<file path="src/rtl/fetch_unit_pipelined_if.sv">
// Fetch-stage bus bundle: redirect from execute, instruction-memory request/response
// channels and the decode-side valid/ready handshake.
interface fetch_unit_pipelined_if #(
  parameter int XLEN = 32
);
  logic            redirect_valid;
  logic [XLEN-1:0] redirect_target;
  logic            imem_req_valid;
  logic            imem_req_ready;
  logic [XLEN-1:0] imem_req_addr;
  logic            imem_rsp_valid;
  logic [31:0]     imem_rsp_data;
  logic            if_valid;
  logic            if_ready;
  logic [31:0]     if_instr;
  logic [XLEN-1:0] if_pc;
  logic [XLEN-1:0] if_pc_plus4;
  logic            misalign_fault;

  modport master (
    input  redirect_valid, redirect_target, imem_req_ready, imem_rsp_valid,
           imem_rsp_data, if_ready,
    output imem_req_valid, imem_req_addr, if_valid, if_instr, if_pc,
           if_pc_plus4, misalign_fault
  );

  modport slave (
    output redirect_valid, redirect_target, imem_req_ready, imem_rsp_valid,
           imem_rsp_data, if_ready,
    input  imem_req_valid, imem_req_addr, if_valid, if_instr, if_pc,
           if_pc_plus4, misalign_fault
  );
endinterface

</file>
<file path="src/rtl/fetch_unit_pipelined.sv">
// Pipelined fetch stage: credit-limited in-order requests to instruction memory, a small
// PC/instruction queue toward decode, and redirect handling with wrong-path squashing.
module fetch_unit_pipelined #(
  parameter int              XLEN         = 32,
  parameter logic [XLEN-1:0] RESET_VECTOR = '0,
  parameter int              DEPTH        = 4
) (
  input logic                    clk,
  input logic                    reset,
  fetch_unit_pipelined_if.master bus
);
  localparam int             AW      = $clog2(DEPTH);
  localparam int             CW      = AW + 1;
  localparam logic [CW:0]    DEPTH_C = (CW + 1)'(DEPTH);

  typedef enum logic {RUN, HALT} state_t;

  state_t          state;
  logic [XLEN-1:0] fetch_pc;
  logic [XLEN-1:0] pc_q [DEPTH];
  logic [AW-1:0]   pq_wr;
  logic [AW-1:0]   pq_rd;
  logic [CW-1:0]   inflight_cnt;
  logic [31:0]     buf_instr [DEPTH];
  logic [XLEN-1:0] buf_pc [DEPTH];
  logic [AW-1:0]   buf_wr;
  logic [AW-1:0]   buf_rd;
  logic [CW-1:0]   buf_cnt;
  logic [CW-1:0]   drop_cnt;
  logic            misalign_q;

  logic            accept;
  logic            rsp;
  logic            buf_push;
  logic            buf_pop;
  logic            target_misaligned;
  logic [CW:0]     occupancy;

  // Credit counts both in-flight and buffered entries, so a returning response always has room.
  always_comb begin
    target_misaligned  = bus.redirect_target[1:0] != 2'b00;
    occupancy          = {1'b0, inflight_cnt} + {1'b0, buf_cnt};
    bus.imem_req_valid = !reset && (state == RUN) && !bus.redirect_valid && (occupancy < DEPTH_C);
    bus.imem_req_addr  = fetch_pc;
    bus.if_valid       = !reset && (buf_cnt != '0) && !bus.redirect_valid;
    bus.if_instr       = buf_instr[buf_rd];
    bus.if_pc          = buf_pc[buf_rd];
    bus.if_pc_plus4    = buf_pc[buf_rd] + XLEN'(4);
    bus.misalign_fault = misalign_q;
    accept             = bus.imem_req_valid && bus.imem_req_ready;
    rsp                = bus.imem_rsp_valid && (inflight_cnt != '0);
    buf_push           = rsp && (drop_cnt == '0) && !bus.redirect_valid;
    buf_pop            = bus.if_valid && bus.if_ready;
  end

  always_ff @(posedge clk) begin
    if (accept) pc_q[pq_wr] <= fetch_pc;
    if (buf_push) begin
      buf_instr[buf_wr] <= bus.imem_rsp_data;
      buf_pc[buf_wr]    <= pc_q[pq_rd];
    end
  end

  always_ff @(posedge clk or posedge reset) begin
    if (reset) begin
      state        <= RUN;
      fetch_pc     <= RESET_VECTOR;
      pq_wr        <= '0;
      pq_rd        <= '0;
      inflight_cnt <= '0;
      buf_wr       <= '0;
      buf_rd       <= '0;
      buf_cnt      <= '0;
      drop_cnt     <= '0;
      misalign_q   <= 1'b0;
    end else begin
      misalign_q <= 1'b0;
      if (accept) begin
        fetch_pc <= fetch_pc + XLEN'(4);
        pq_wr    <= pq_wr + AW'(1);
      end
      if (rsp) pq_rd <= pq_rd + AW'(1);
      if (accept && !rsp) inflight_cnt <= inflight_cnt + CW'(1);
      else if (!accept && rsp) inflight_cnt <= inflight_cnt - CW'(1);

      // A response landing in the redirect cycle is itself wrong-path, so it is not counted again.
      if (bus.redirect_valid) begin
        buf_cnt  <= '0;
        buf_wr   <= '0;
        buf_rd   <= '0;
        drop_cnt <= inflight_cnt - CW'(rsp);
        if (target_misaligned) begin
          state      <= HALT;
          misalign_q <= 1'b1;
        end else begin
          state    <= RUN;
          fetch_pc <= bus.redirect_target;
        end
      end else begin
        if (rsp && (drop_cnt != '0)) drop_cnt <= drop_cnt - CW'(1);
        if (buf_push) buf_wr <= buf_wr + AW'(1);
        if (buf_pop) buf_rd <= buf_rd + AW'(1);
        if (buf_push && !buf_pop) buf_cnt <= buf_cnt + CW'(1);
        else if (!buf_push && buf_pop) buf_cnt <= buf_cnt - CW'(1);
      end
    end
  end
endmodule

</file>
<file path="src/flat_wrapper.sv">
// flat-port wrapper written by rule: the top's interface ports become plain ports
module fetch_unit_pipelined_flat 
#(
  parameter int              XLEN         = 32,
  parameter logic [XLEN-1:0] RESET_VECTOR = '0,
  parameter int              DEPTH        = 4
)
  (clk, reset, bus_redirect_valid, bus_redirect_target, bus_imem_req_ready, bus_imem_rsp_valid, bus_imem_rsp_data, bus_if_ready, bus_imem_req_valid, bus_imem_req_addr, bus_if_valid, bus_if_instr, bus_if_pc, bus_if_pc_plus4, bus_misalign_fault);
  fetch_unit_pipelined_if #(.XLEN(XLEN)) bus_i ();
  input logic clk;
  input logic reset;
  input wire logic [$bits(bus_i.redirect_valid)-1:0] bus_redirect_valid;
  input wire logic [$bits(bus_i.redirect_target)-1:0] bus_redirect_target;
  input wire logic [$bits(bus_i.imem_req_ready)-1:0] bus_imem_req_ready;
  input wire logic [$bits(bus_i.imem_rsp_valid)-1:0] bus_imem_rsp_valid;
  input wire logic [$bits(bus_i.imem_rsp_data)-1:0] bus_imem_rsp_data;
  input wire logic [$bits(bus_i.if_ready)-1:0] bus_if_ready;
  output wire logic [$bits(bus_i.imem_req_valid)-1:0] bus_imem_req_valid;
  output wire logic [$bits(bus_i.imem_req_addr)-1:0] bus_imem_req_addr;
  output wire logic [$bits(bus_i.if_valid)-1:0] bus_if_valid;
  output wire logic [$bits(bus_i.if_instr)-1:0] bus_if_instr;
  output wire logic [$bits(bus_i.if_pc)-1:0] bus_if_pc;
  output wire logic [$bits(bus_i.if_pc_plus4)-1:0] bus_if_pc_plus4;
  output wire logic [$bits(bus_i.misalign_fault)-1:0] bus_misalign_fault;
  assign bus_i.redirect_valid = bus_redirect_valid;
  assign bus_i.redirect_target = bus_redirect_target;
  assign bus_i.imem_req_ready = bus_imem_req_ready;
  assign bus_i.imem_rsp_valid = bus_imem_rsp_valid;
  assign bus_i.imem_rsp_data = bus_imem_rsp_data;
  assign bus_i.if_ready = bus_if_ready;
  assign bus_imem_req_valid = bus_i.imem_req_valid;
  assign bus_imem_req_addr = bus_i.imem_req_addr;
  assign bus_if_valid = bus_i.if_valid;
  assign bus_if_instr = bus_i.if_instr;
  assign bus_if_pc = bus_i.if_pc;
  assign bus_if_pc_plus4 = bus_i.if_pc_plus4;
  assign bus_misalign_fault = bus_i.misalign_fault;
  fetch_unit_pipelined #(.XLEN(XLEN), .RESET_VECTOR(RESET_VECTOR), .DEPTH(DEPTH)) u_core (.clk(clk), .reset(reset), .bus(bus_i));
endmodule
</file>
<file path="config.mk">
export PLATFORM = asap7
export DESIGN_NAME = fetch_unit_pipelined_flat
export DESIGN_NICKNAME = d
export VERILOG_FILES = /design/src/rtl/fetch_unit_pipelined_if.sv /design/src/rtl/fetch_unit_pipelined.sv /design/src/flat_wrapper.sv
export SDC_FILE = /design/constraint.sdc
export NUM_CORES = 1
export LEC_CHECK = 0
export ABC_AREA = 1
export BUFFER_PORTS_ARGS = -buffer_cell BUFx2_ASAP7_75t_R
export CORE_MARGIN = 1.2
export CORE_UTILIZATION = 54
export CORNER = WC
export CTS_CLUSTER_SIZE = 10
export DETAILED_ROUTE_END_ITERATION = 6
export GPL_TIMING_DRIVEN = 0
export PLACE_DENSITY = 0.78
export SLEW_MARGIN = 30
export SYNTH_ARGS = -nofsm -noshare
export SYNTH_HDL_FRONTEND = slang
export SYNTH_SLANG_ARGS = --single-unit
</file>
<file path="constraint.sdc">
# times in ps, capacitances in fF
create_clock -name clk -period 590 [get_ports clk]
set_clock_uncertainty 15 [all_clocks]
set_input_delay 59 -clock clk [delete_from_list [all_inputs] [get_ports clk]]
set_output_delay 59 -clock clk [all_outputs]
set_load 1 [all_outputs]
</file>
# ---- Yosys cells after proc, flatten, opt, wreduce, memory -nomap -nowiden
# Memory sizes are Yosys's and may differ from the RTL's.
# Cells that the tools add are included.
dict set report op_classes {
  add_sub_neg 13
  multipliers 0
  div 0
  magnitude_cmp 1
  eq_ne 0
  shift 0
  muxes 20
  bitwise_logic 1
  n_reduce_logical 31
}
# cell n
set op_table {}
lappend op_table {{32-bit two-way mux} 3}
lappend op_table {{32-bit by 3-bit adder with 32-bit output (second input constant)} 2}
lappend op_table {{3-bit two-way mux} 7}
lappend op_table {{1-bit logical AND} 15}
lappend op_table {{3-bit nonzero test} 4}
lappend op_table {{2-bit nonzero test} 5}
lappend op_table {{3-bit by 1-bit subtractor with 3-bit output (second input constant)} 3}
lappend op_table {{2-bit by 1-bit adder with 2-bit output (second input constant)} 4}
lappend op_table {{2-bit two-way mux} 4}
lappend op_table {{3-bit by 1-bit adder with 3-bit output (second input constant)} 2}
lappend op_table {{1-bit logical NOT} 6}
lappend op_table {{1-bit two-way mux} 6}
lappend op_table {{3-bit by 3-bit adder with 4-bit output} 1}
lappend op_table {{4-bit by 3-bit < comparator with 1-bit output (second input constant)} 1}
lappend op_table {{3-bit logical NOT} 1}
lappend op_table {{3-bit by 1-bit subtractor with 3-bit output} 1}
lappend op_table {{1-bit NOT} 1}
dict set report totals {
  regBits 51
  latchBits 0
  ramBits 384
  mem_bits_ro 0
  in_bits 70
  word_cells 79
  memories 3
}
# name words word_bits rd rd_clocked_by_memory_dff wr line
set memory_table {}
lappend memory_table {u_core.buf_instr 4 32 1 0 1 fetch_unit_pipelined.sv:24} ;# logic [31:0] buf_instr [DEPTH];
lappend memory_table {u_core.buf_pc 4 32 1 0 1 fetch_unit_pipelined.sv:25} ;# logic [XLEN-1:0] buf_pc [DEPTH];
lappend memory_table {u_core.pc_q 4 32 1 0 1 fetch_unit_pipelined.sv:20} ;# logic [XLEN-1:0] pc_q [DEPTH];

# ---- Depth between registers and ports, before layout
# Gate-level depths: netlist of run 1.
dict set report logic_depth {
  word_depth 9
  ltp_mapped 13
  ltp_nobuf 12
}

# ---- Least setup slack after synthesis of run 1
# Ideal clock, no wire load.
dict set report synth_timing {
  path_kind {register to output}
  start {register u_core.buf_rd[0]}
  end {output port bus_if_pc_plus4[24]}
  arrival_ps 511.0
  required_time_ps 516.0
  slack_ps 5.0
  path_stages_with_launch 13
  cell_sequence {DFFASRHQNx1 > INVx5 > BUFx12f > BUFx4f > BUFx4f > NOR2x1 > OAI22x1 > NOR2x1 > NAND2x1 > INVx1 > NAND2x2 > NOR2x1 > NOR2x2}
}
dict set report synth_via {
  elab_chain_len 2
}
# element line
set synth_rtl {}
lappend synth_rtl {{start, declared} fetch_unit_pipelined.sv:27} ;# logic [AW-1:0] buf_rd;
lappend synth_rtl {{start signal, assigned} fetch_unit_pipelined.sv:102} ;# if (buf_pop) buf_rd <= buf_rd + AW'(1);
lappend synth_rtl {{memory read 4 x 32 bit} n/a}
lappend synth_rtl {{32-bit by 3-bit adder with 32-bit output} fetch_unit_pipelined.sv:48} ;# bus.if_pc_plus4 = buf_pc[buf_rd] + XLEN'(4);
lappend synth_rtl {{end, declared} flat_wrapper.sv:23} ;# output wire logic [$bits(bus_i.if_pc_plus4)-1:0] bus_if_pc_plus4;
# Every way passes these cells.

# ---- Final worst setup path of run 1
dict set report layout_timing {
  start {register u_core.buf_rd[0]}
  end {output port bus_if_pc_plus4[19]}
}
# Same word-level chain as after synthesis.

==> results of run 1 <==
-- worst min path at each step --
stage	from	to	slack, ps	depth (start not counted)
2_1_floorplan	bus_redirect_target[24]	u_core.bus.imem_req_addr[24]	48	2
3_3_place_gp	u_core.state	u_core.state	74	1
3_5_place_dp	reset	u_core.buf_cnt[2]	67	2
4_1_cts	bus_imem_rsp_data[2]	u_core.buf_instr[1][2]	0.1	4
5_1_grt	bus_imem_rsp_data[30]	u_core.buf_instr[3][30]	0.3	4
6_report	bus_imem_rsp_data[20]	u_core.buf_instr[1][20]	4	4
-- worst max-delay path: stages (launching register included) --
cell and delay, ps:
DFFASRHQNx1 91, BUFx6f 40, BUFx12f 35, BUFx12f 32, BUFx12f 31, AOI21x1 21, NOR2x1 28, NAND2x1 32
NOR2x1 32, NAND2x2 42, NOR2x2 35, BUFx6f 35, XOR2x2 46, BUFx3 24
-- report_power, final --
part,leakage (nW),internal (mW),switching (mW),total [mW]
Sequential,1330,0.938,0.115,1.05
Combinational,2940,0.607,0.538,1.15
Clock,339,0.435,0.257,0.692
Total,4610,1.98,0.909,2.89
-- final cells by class --
type                       instances  share of cell area
buffer                           156              0.0456
clock inverter                     1            0.000203
clock buffer                      60              0.0441
multi-input combinational       1595               0.426
timing repair buffer             455              0.0998
tie                               55             0.00671
sequential                       417               0.351
inverter                          86              0.0123
tap                              172              0.0140
-- stage by stage --
stage / power [mW] / setup TNS [ps] / utilization
2_1_floorplan: 1.88 / 0 / -
3_3_place_gp: 2.10 / -2430 / 0.585
3_5_place_dp: 2.11 / -3898 / 0.586
4_1_cts: 2.87 / -5920 / 0.657
5_1_grt: 2.99 / -7447 / 0.662
6_report: 2.89 / -5953 / 0.662
-- placed cells by master, fill, tap and decap left out, types with 20 or more instances in the layout --
master and n:
BUFx12f 20, DFFHQNx1 368, NOR2x2 22, BUFx6f 23
XOR2x2 38, OAI21x1 89, AND2x2 67, DFFASRHQNx1 49
AO21x1 579, BUFx2 463, AOI21x1 29, NAND2x1 133
AND3x1 30, NOR2x1 454, BUFx16f 44, OA21x2 72
BUFx3 106, INVx1 72, TIEHIx1 49
-- logic make-up after synthesis --
family	Yosys count	share of synthesized area
flops	417	0.426
simple gates	764	0.237
other cells	2	0.000296
buf+inv	242	0.0617
xor+xnor	39	0.0212
fa+ha+maj	3	0.00183
compound gates	789	0.252
-- repair_timing --
| action | CTS | global route |
|---|---|---|
| setup buffers | 30 | 9 |
| pin swaps | 44 | 28 |
| hold buffers | 215 | 4 |
| endpoints found under the setup margin | 305 | 98 |
| hold endpoints to repair | 197 | 6 |
| resized for setup | 126 | 39 |
| cloned | 1 | 1 |
-- routing by layer --
layer,share of wire,up-vias,global-route usage
M1,-,8470,-
M2,0.37,11872,0.282
M3,0.50,1408,0.257
M4,0.11,204,0.0266
M5,0.026,0,0.0215
M6,0,0,0
M7,0,-,0
-- state kept, by name (all words and copies together), names as in the netlist --
| signal | cells |
|---|---|
| u_core.buf_cnt | 3 |
| u_core.buf_instr | 128 |
| u_core.buf_pc | 120 |
| u_core.buf_rd | 2 |
| u_core.buf_wr | 2 |
| u_core.bus.imem_req_addr | 30 |
| u_core.bus.misalign_fault | 1 |
| u_core.drop_cnt | 3 |
| u_core.inflight_cnt | 3 |
| u_core.pc_q | 120 |
| u_core.pq_rd | 2 |
| u_core.pq_wr | 2 |
| u_core.state | 1 |
==> results.py, run 1 <==
metrics = {
    "run_status": {
        "status": "finished with violations",
        "violations": "setup timing",
    },
    "timing": {
        "period_share": 1.26,
        "slew_headroom": 0.590,
        "final_max_slew_viol_count": 0,
        "setup_ws_ps": -156,
        "setup_viol": 66,
        "hold_viol": 0,
        "worst_pin_slew_ps": 131,
        "grt_setup_unrepaired": "yes",
        "whs_ps": 3.64,
        "min_period_ps": 746,
        "fmax_ghz": 1.34,
    },
    "critical_path": {
        "cp-end-kind": "primary output",
        "endpoint": "bus_if_pc_plus4[19]",
        "crit_start": "u_core.buf_rd[0]",
        "critPathMaxFanout": 10,
        "r2r_end": "u_core.buf_instr[2][6]",
        "r2r_cells": 11,
        "cp_data_required_time_ps": 516,
        "r2r_slack_ps": 14,
        "arrival_ps": 672,
        "start_kind": "flop",
        "r2r-start": "u_core.inflight_cnt[1]",
        "crit_type": "reg -> out",
    },
    "final_layout": {
        "drive_gt1_frac": 0.325,
        "final_cell_count_no_fill": 2997,
        "seq_area_um2": 126,
        "syn_to_final_growth_pct": 21.3,
        "nets": 2885,
        "multi_input_area_um2": 153,
        "diodes": 0,
        "final_area_um2": 358,
        "fillers": 2570,
    },
    "flow_run": {
        "maxCapViolCount": 0,
    },
    "die": {
        "rows": 86,
        "start_util": 0.546,
        "dieArea_um2": 665,
        "ios": 201,
        "die_h_um": 25.8,
        "core-area_um2": 542,
        "fp.dieW_um": 25.8,
    },
    "cts": {
        "path_clk_slew_ps": 17,
        "clk_latency_ps": 138,
        "cts_buffer_depth": 3,
        "cts-root-buf": "BUFx8",
        "htreeDepth": 2,
        "cts_tree": "built",
        "clock_sinks": 417,
        "cts_made_buffers": 47,
    },
    "placed_design": {
        "hpwl_um": 4780,
        "place_area_um2": 318,
        "io_buffers": 193,
        "dp_cells": 2676,
        "dpl_worst_slack_ps": -85.9,
        "gp_congestion": 0.575,
    },
    "power_and_ir_drop": {
        "peakVddDrop_v": 0.00280,
        "p_leak_nw": 4610,
        "p_per_area_nw_per_um2": 8070,
    },
    "detailed_routing": {
        "wl_m2_um": 2490,
        "viasPerCell": 7.33,
        "wl_m3_um": 3400,
        "vias": 21954,
        "wl_m4_um": 749,
        "detail-route-antenna-nets": 0,
        "firstDrtPassIters": 6,
        "wl_um": 6820,
        "drc_errors": 0,
        "routedWlPerCell_um": 2.27,
        "first_iter_violations": 359,
    },
    "logic_synthesis": {
        "synth_top_area_cell": "DFFHQNx1",
        "ys_seq_area_frac": 0.426,
        "synth_commonest_cells": "579 x AO21x1, 466 x NOR2x1, 368 x DFFHQNx1",
        "synth_most_common_cell": "AO21x1",
        "syn-cell-area_um2": 296,
        "synth_seq_cells": 417,
        "netlist-cell-type-count": 43,
        "postSynthCellCount": 2256,
        "synthArstFlopShare": 0.118,
        "synth.top_cell.area_share": 0.363,
        "yosys_warnings": 1,
        "syn_area_per_cell_um2": 0.131,
        "synthFlopType": "DFFHQNx1",
        "synth_area_leaders": "DFFHQNx1 36%, AO21x1 17%, NOR2x1 14%, DFFASRHQNx1 6.3%, NAND2x1 4.2%",
    },
    "global_route": {
        "grt_max_degree": 22,
        "grt_pass1_wl_um": 10600,
        "grt_pass1_vias": 20667,
        "grt_use_total": 0.121,
        "grt_remaining_overflow": 0,
    },
    "hold_path": {
        "hold_class": "in -> reg",
    },
}
(Power assumes the default switching activity.)
==> inputs of run 2 (changes only) <==
--- a/config.mk
+++ b/config.mk
@@ -6,14 +6,15 @@
 export NUM_CORES = 1
 export LEC_CHECK = 0
 export ABC_AREA = 1
-export BUFFER_PORTS_ARGS = -buffer_cell BUFx2_ASAP7_75t_R
 export CORE_MARGIN = 1.2
-export CORE_UTILIZATION = 54
+export CORE_UTILIZATION = 55
 export CORNER = WC
 export CTS_CLUSTER_SIZE = 10
 export DETAILED_ROUTE_END_ITERATION = 6
+export DONT_BUFFER_PORTS = 1
 export GPL_TIMING_DRIVEN = 0
-export PLACE_DENSITY = 0.78
+export PLACE_DENSITY = 0.76
+export RECOVER_POWER = 100
 export SLEW_MARGIN = 30
 export SYNTH_ARGS = -nofsm -noshare
 export SYNTH_HDL_FRONTEND = slang
==> run 2 against run 1 <==
Against the previous run: the run still ends with setup timing unresolved; global-route usage up 0.51 points; combinational power down 10%; non-clock buffer count shrank 123; maximum frequency grew 3.1%; largest power group is now registers.
==> results.py, run 2 (same netlist as run 1, synthesis figures left out) <==
metrics = {
    "critical_path": {
        "start_kind": "flop",
        "arrival_ps": 649,
        "cp-end-kind": "primary output",
        "cp_data_required_time_ps": 516,
        "crit_type": "reg -> out",
        "critPathMaxFanout": 7,
    },
    "cts": {
        "htreeDepth": 2,
        "cts-root-buf": "BUFx8",
        "cts_made_buffers": 47,
        "path_clk_slew_ps": 17,
        "clk_latency_ps": 138,
        "cts_tree": "built",
        "cts_buffer_depth": 3,
        "clock_sinks": 417,
    },
    "run_status": {
        "violations": "setup timing",
        "status": "finished with violations",
    },
    "global_route": {
        "grt_use_total": 0.126,
        "grt_pass1_vias": 19954,
        "grt_pass1_wl_um": 10600,
        "grt_max_degree": 21,
        "grt_remaining_overflow": 0,
    },
    "detailed_routing": {
        "viasPerCell": 7.52,
        "firstDrtPassIters": 4,
        "wl_um": 6960,
        "first_iter_violations": 374,
        "detail-route-antenna-nets": 0,
        "drc_errors": 0,
        "routedWlPerCell_um": 2.42,
        "vias": 21576,
    },
    "final_layout": {
        "layout_commonest_cell": "AO21x1",
        "utilization": 0.656,
        "registers.top_by_ff_count": "u_core.buf_instr",
        "syn_to_final_growth_pct": 17.7,
        "fillers": 2525,
        "drive_gt1_frac": 0.293,
        "final_area_um2": 348,
        "largestRegisters": "u_core.buf_instr x128, u_core.buf_pc x120, u_core.pc_q x120",
        "diodes": 0,
        "largest_reg_flops": 128,
        "nets": 2762,
        "final_cell_mix": "579 x AO21x1, 451 x NOR2x1, 405 x BUFx2",
    },
    "timing": {
        "grt_setup_unrepaired": "yes",
        "setup_viol": 276,
        "fmax_ghz": 1.38,
        "min_period_ps": 723,
        "final_max_slew_viol_count": 0,
        "slew_headroom": 0.539,
        "worst_pin_slew_ps": 147,
        "setup_ws_ps": -133,
        "period_share": 1.23,
        "hold_viol": 0,
        "whs_ps": 6.97,
    },
    "die": {
        "start_util": 0.557,
        "fp.dieW_um": 25.6,
        "die_h_um": 25.6,
        "rows": 85,
        "dieArea_um2": 654,
        "ios": 201,
        "core-area_um2": 530,
    },
    "power_and_ir_drop": {
        "p_per_area_nw_per_um2": 7980,
        "peakVddDrop_v": 0.00276,
        "p_leak_nw": 4460,
    },
    "placed_design": {
        "hpwl_um": 4700,
        "io_buffers": 0,
        "place_area_um2": 303,
        "gp_congestion": 0.563,
    },
    "hold_path": {
        "hold_class": "in -> async",
    },
    "flow_run": {
        "maxCapViolCount": 0,
    },
}
-- run 2: cell types whose count changed in the layout (fill, tap and decap cells not counted), moves of 3 or more --
cell	previous run	this run
BUFx12f	20	17
NOR2x1	454	451
BUFx4f	9	3
BUFx2	463	405
BUFx3	106	44
BUFx6f	23	28
NOR2x2	22	25
NAND2x1	133	138
NAND2x2	16	11
INVx2	11	8
-- run 2: repair_timing --
action / 4_1_cts / 5_1_grt
setup buffers: 27 / 3
hold buffers: 289 / 6
hold endpoints to repair: 224 / 10
endpoints found under the setup margin: 297 / 88
cloned: 1 / 4
pin swaps: 43 / 22
resized for setup: 82 / 44
-- run 2: where the power goes --
| part | total [mW] | switching [mW] | internal [mW] |
|---|---|---|---|
| Sequential | 1.05 | 0.115 | 0.938 |
| Clock | 0.692 | 0.257 | 0.434 |
| Combinational | 1.03 | 0.515 | 0.513 |
-- run 2: through the flow --
step	setup slack, ps	instances	setup TNS [ps]	power, mW
6_report	-133	2871	-9629	2.78
5_1_grt	-163	2871	-14430	2.86
4_1_cts	-140	2858	-4425	2.77
3_5_place_dp	-70.0	2481	-2978	2.01
3_3_place_gp	-59.1	2479	-1791	2.00
2_1_floorplan	5.03	2309	0	1.88
-- run 2: cell type report --
| type | instances | area, µm² | share of cell area |
|---|---|---|---|
| well taps | 170 | 4.96 | 0.0143 |
| multi-input cells | 1595 | 153 | 0.439 |
| repair buffers | 332 | 25.6 | 0.0735 |
| clock buffers | 59 | 15.7 | 0.0452 |
| plain buffers | 156 | 16.2 | 0.0466 |
| clock inverters | 1 | 0.0729 | 0.000210 |
| tie cells | 55 | 2.41 | 0.00692 |
| inverters | 86 | 4.21 | 0.0121 |
| flip-flops and latches | 417 | 126 | 0.362 |
-- run 2: final timing paths --
| check | start | to | slack [ps] | depth (start not counted) |
|---|---|---|---|---|
| max | u_core.buf_rd[1] | bus_if_pc_plus4[24] | -133 | 11 |
| min | reset | u_core.bus.misalign_fault | 7 | 5 |
| max reg2reg | u_core.inflight_cnt[1] | u_core.bus.imem_req_addr[27] | -66 | 11 |
| min reg2reg | u_core.state | u_core.state | 77 | 1 |
| max in group asynchronous | reset | u_core.bus.imem_req_addr[3] | 299 | 7 |
| min in group clk | bus_redirect_target[26] | u_core.bus.imem_req_addr[26] | 9 | 6 |
-- run 2: routing by layer --
metal / wire, µm / vias to the layer above / share of wire / GRT usage
M7: 0 / - / 0 / 0
M3: 3460 / 1426 / 0.50 / 0.266
M5: 166 / 2 / 0.024 / 0.0201
M1: - / 8222 / - / -
M4: 817 / 194 / 0.12 / 0.0335
M6: 0 / 0 / 0 / 0
M2: 2510 / 11732 / 0.36 / 0.292
-- run 2: worst max-delay path, cell delays in order, from the launching register on --
cell and delay (ps):
DFFASRHQNx1 91, BUFx12 52, INVx13 16, BUFx12f 29, OAI21x1 22, OAI22x1 54, NOR3x2 44, NAND3x2 66
NOR2x2 44, NAND2x2 33, NOR2x1 28, NOR2x2 20
==> inputs of run 3 (changes only) <==
--- a/config.mk
+++ b/config.mk
@@ -13,8 +13,10 @@
 export DETAILED_ROUTE_END_ITERATION = 6
 export DONT_BUFFER_PORTS = 1
 export GPL_TIMING_DRIVEN = 0
+export MAX_ROUTING_LAYER = M5
 export PLACE_DENSITY = 0.76
 export RECOVER_POWER = 100
+export SKIP_CTS_REPAIR_TIMING = 1
 export SLEW_MARGIN = 30
 export SYNTH_ARGS = -nofsm -noshare
 export SYNTH_HDL_FRONTEND = slang
==> run 3 against run 2 <==
Against the previous run: the run still ends with setup timing unresolved; clock power barely moved; combinational power barely moved; total power is 0.47% lower; die area unchanged; first-iteration DRC count fell by 3.2%; sequential power about the same; routed wire length down 1.5%; final cell count shrank 1.1%; worst setup slack worse by 4.8 ps; final area decreased by 1.1%.
==> results.py, run 3 (same netlist as run 1, synthesis figures left out) <==
metrics = {
    "run_status": {
        "status": "finished with violations",
        "violations": "setup timing",
    },
    "placed_design": {
        "io_buffers": 0,
        "gp_congestion": 0.617,
        "hpwl_um": 4700,
        "dpl_worst_slack_ps": -70.1,
    },
    "critical_path": {
        "crit_start": "u_core.buf_rd[0]",
        "critPathMaxFanout": 10,
        "start_kind": "flop",
        "cp_slowest_cell": "DFFASRHQNx1",
        "r2r-start": "u_core.inflight_cnt[0]",
        "cp-end-kind": "primary output",
        "crit_cells": 13,
        "arrival_ps": 654,
        "r2r_end": "u_core.bus.imem_req_addr[20]",
        "cp_top_family": "buffers and inverters",
        "cp_data_required_time_ps": 516,
        "endpoint": "bus_if_pc_plus4[28]",
        "cp_cell_sequence": "BUFx6f -> INVx5 -> BUFx12f -> BUFx6f -> BUFx12f -> NOR2x1 -> OAI22x1 -> NOR2x2 -> BUFx2 -> INVx1 -> NOR3x1 -> AND2x2 -> NOR2x2",
        "critPathMaxStageDelay_ps": 90,
        "crit_buf_inv": 7,
        "crit_type": "reg -> out",
        "r2r_slack_ps": -36,
        "r2r_cells": 11,
    },
    "timing": {
        "worst_pin_slew_ps": 153,
        "hold_viol": 0,
        "fmax_ghz": 1.37,
        "setup_viol": 253,
        "setup_ws_ps": -138,
        "slew_headroom": 0.521,
        "period_share": 1.23,
        "fin_tns_setup_ps": -6289,
        "min_period_ps": 728,
        "grt_setup_unrepaired": "yes",
        "final_max_slew_viol_count": 0,
    },
    "detailed_routing": {
        "first_iter_violations": 362,
        "detail-route-antenna-nets": 0,
        "wl_um": 6860,
        "firstDrtPassIters": 4,
        "drc_errors": 0,
        "viasPerCell": 7.48,
        "vias": 21229,
        "routedWlPerCell_um": 2.41,
    },
    "die": {
        "start_util": 0.557,
        "core-area_um2": 530,
        "dieArea_um2": 654,
        "ios": 201,
        "rows": 85,
        "die_h_um": 25.6,
        "fp.dieW_um": 25.6,
    },
    "power_and_ir_drop": {
        "fin_total_pwr_mw": 2.76,
        "p_per_area_nw_per_um2": 8030,
        "peakVddDrop_v": 0.00267,
        "p_leak_nw": 4360,
    },
    "hold_path": {
        "hold_depth": 5,
        "hold_class": "in -> reg",
    },
    "global_route": {
        "grt_use_total": 0.153,
        "grt_max_degree": 21,
        "grt_remaining_overflow": 0,
        "grt_pass1_wl_um": 9800,
        "grt_pass1_vias": 18107,
    },
    "final_layout": {
        "nets": 2730,
        "registers.top_by_ff_count": "u_core.buf_instr",
        "syn_to_final_growth_pct": 16.4,
        "fillers": 2557,
        "largest_reg_flops": 128,
        "diodes": 0,
        "utilization": 0.649,
        "drive_gt1_frac": 0.281,
        "layout_commonest_cell": "AO21x1",
        "final_cell_mix": "579 x AO21x1, 454 x NOR2x1, 380 x BUFx2",
        "largestRegisters": "u_core.buf_instr x128, u_core.buf_pc x120, u_core.pc_q x120",
    },
    "cts": {
        "cts_made_buffers": 47,
        "clock_sinks": 417,
        "cts-root-buf": "BUFx8",
        "clk_latency_ps": 139,
        "path_clk_slew_ps": 17,
        "cts_buffer_depth": 3,
        "htreeDepth": 2,
        "cts_tree": "built",
    },
    "flow_run": {
        "maxCapViolCount": 0,
    },
}
==> run 3: cell count changes in the layout (fill, tap and decap cells not counted), sizes merged <==
cell / change
BUF: -32
==> run 3: layer usage <==
layer | track usage | part of all wire | wire length, µm | vias to the layer above
M5 | 0.0208 | 0.026 | 179 | 0
M3 | 0.237 | 0.49 | 3360 | 1392
M7 | - | 0 | 0 | -
M6 | - | 0 | 0 | 0
M2 | 0.276 | 0.37 | 2540 | 11487
M4 | 0.0375 | 0.11 | 775 | 190
M1 | - | - | - | 8160
==> run 3: where the power goes <==
group,internal (mW),switching (mW),total [mW]
combinational,0.505,0.510,1.02
clock,0.434,0.257,0.692
sequential,0.938,0.114,1.05
total,1.88,0.882,2.76
==> run 3: worst reg2reg max path, stage by stage, from the launching register on <==
cell and delay, ps:
DFFASRHQNx1 100, BUFx2 48, NOR2x1 20, MAJx2 40, NOR2x1 46, NAND2x1 76
BUFx2 79, NOR2x1 46, NAND2x1 27, XOR2x2 37, AO21x1 27, BUFx2 27
==> run 3: stage by stage <==
| stage | std cells | cell area (µm²) | hold slack [ps] |
|---|---|---|---|
| after global placement | 2479 | 303 | 50.1 |
| after CTS | 2541 | 319 | -112 |
| after detailed placement | 2481 | 303 | 35.5 |
| after global routing | 2839 | 344 | 0.493 |
| after floorplan | 2309 | 298 | 48.5 |
| final | 2839 | 344 | 5.25 |
==> run 3: worst min-delay path by stage <==
stage                            startpoint                            to  slack, ps
floorplan           bus_redirect_target[24]  u_core.bus.imem_req_addr[24]         48
global placement    bus_redirect_target[26]  u_core.bus.imem_req_addr[26]         50
detailed placement                    reset     u_core.bus.misalign_fault         36
CTS                                   reset     u_core.bus.misalign_fault       -112
global route             bus_imem_req_ready  u_core.bus.imem_req_addr[26]        0.5
finish                   bus_imem_req_ready  u_core.bus.imem_req_addr[26]          5
==> run 3: layout make-up <==
type / instances / area, µm² / area share
Tap cell: 170 / 4.96 / 0.0144
Multi-Input combinational cell: 1595 / 152 / 0.443
Inverter: 86 / 4.13 / 0.0120
Clock buffer: 59 / 15.7 / 0.0457
Timing Repair Buffer: 300 / 22.5 / 0.0654
Buffer: 156 / 16.1 / 0.0468
Clock inverter: 1 / 0.0729 / 0.000212
Tie cell: 55 / 2.41 / 0.00699
Sequential cell: 417 / 126 / 0.366
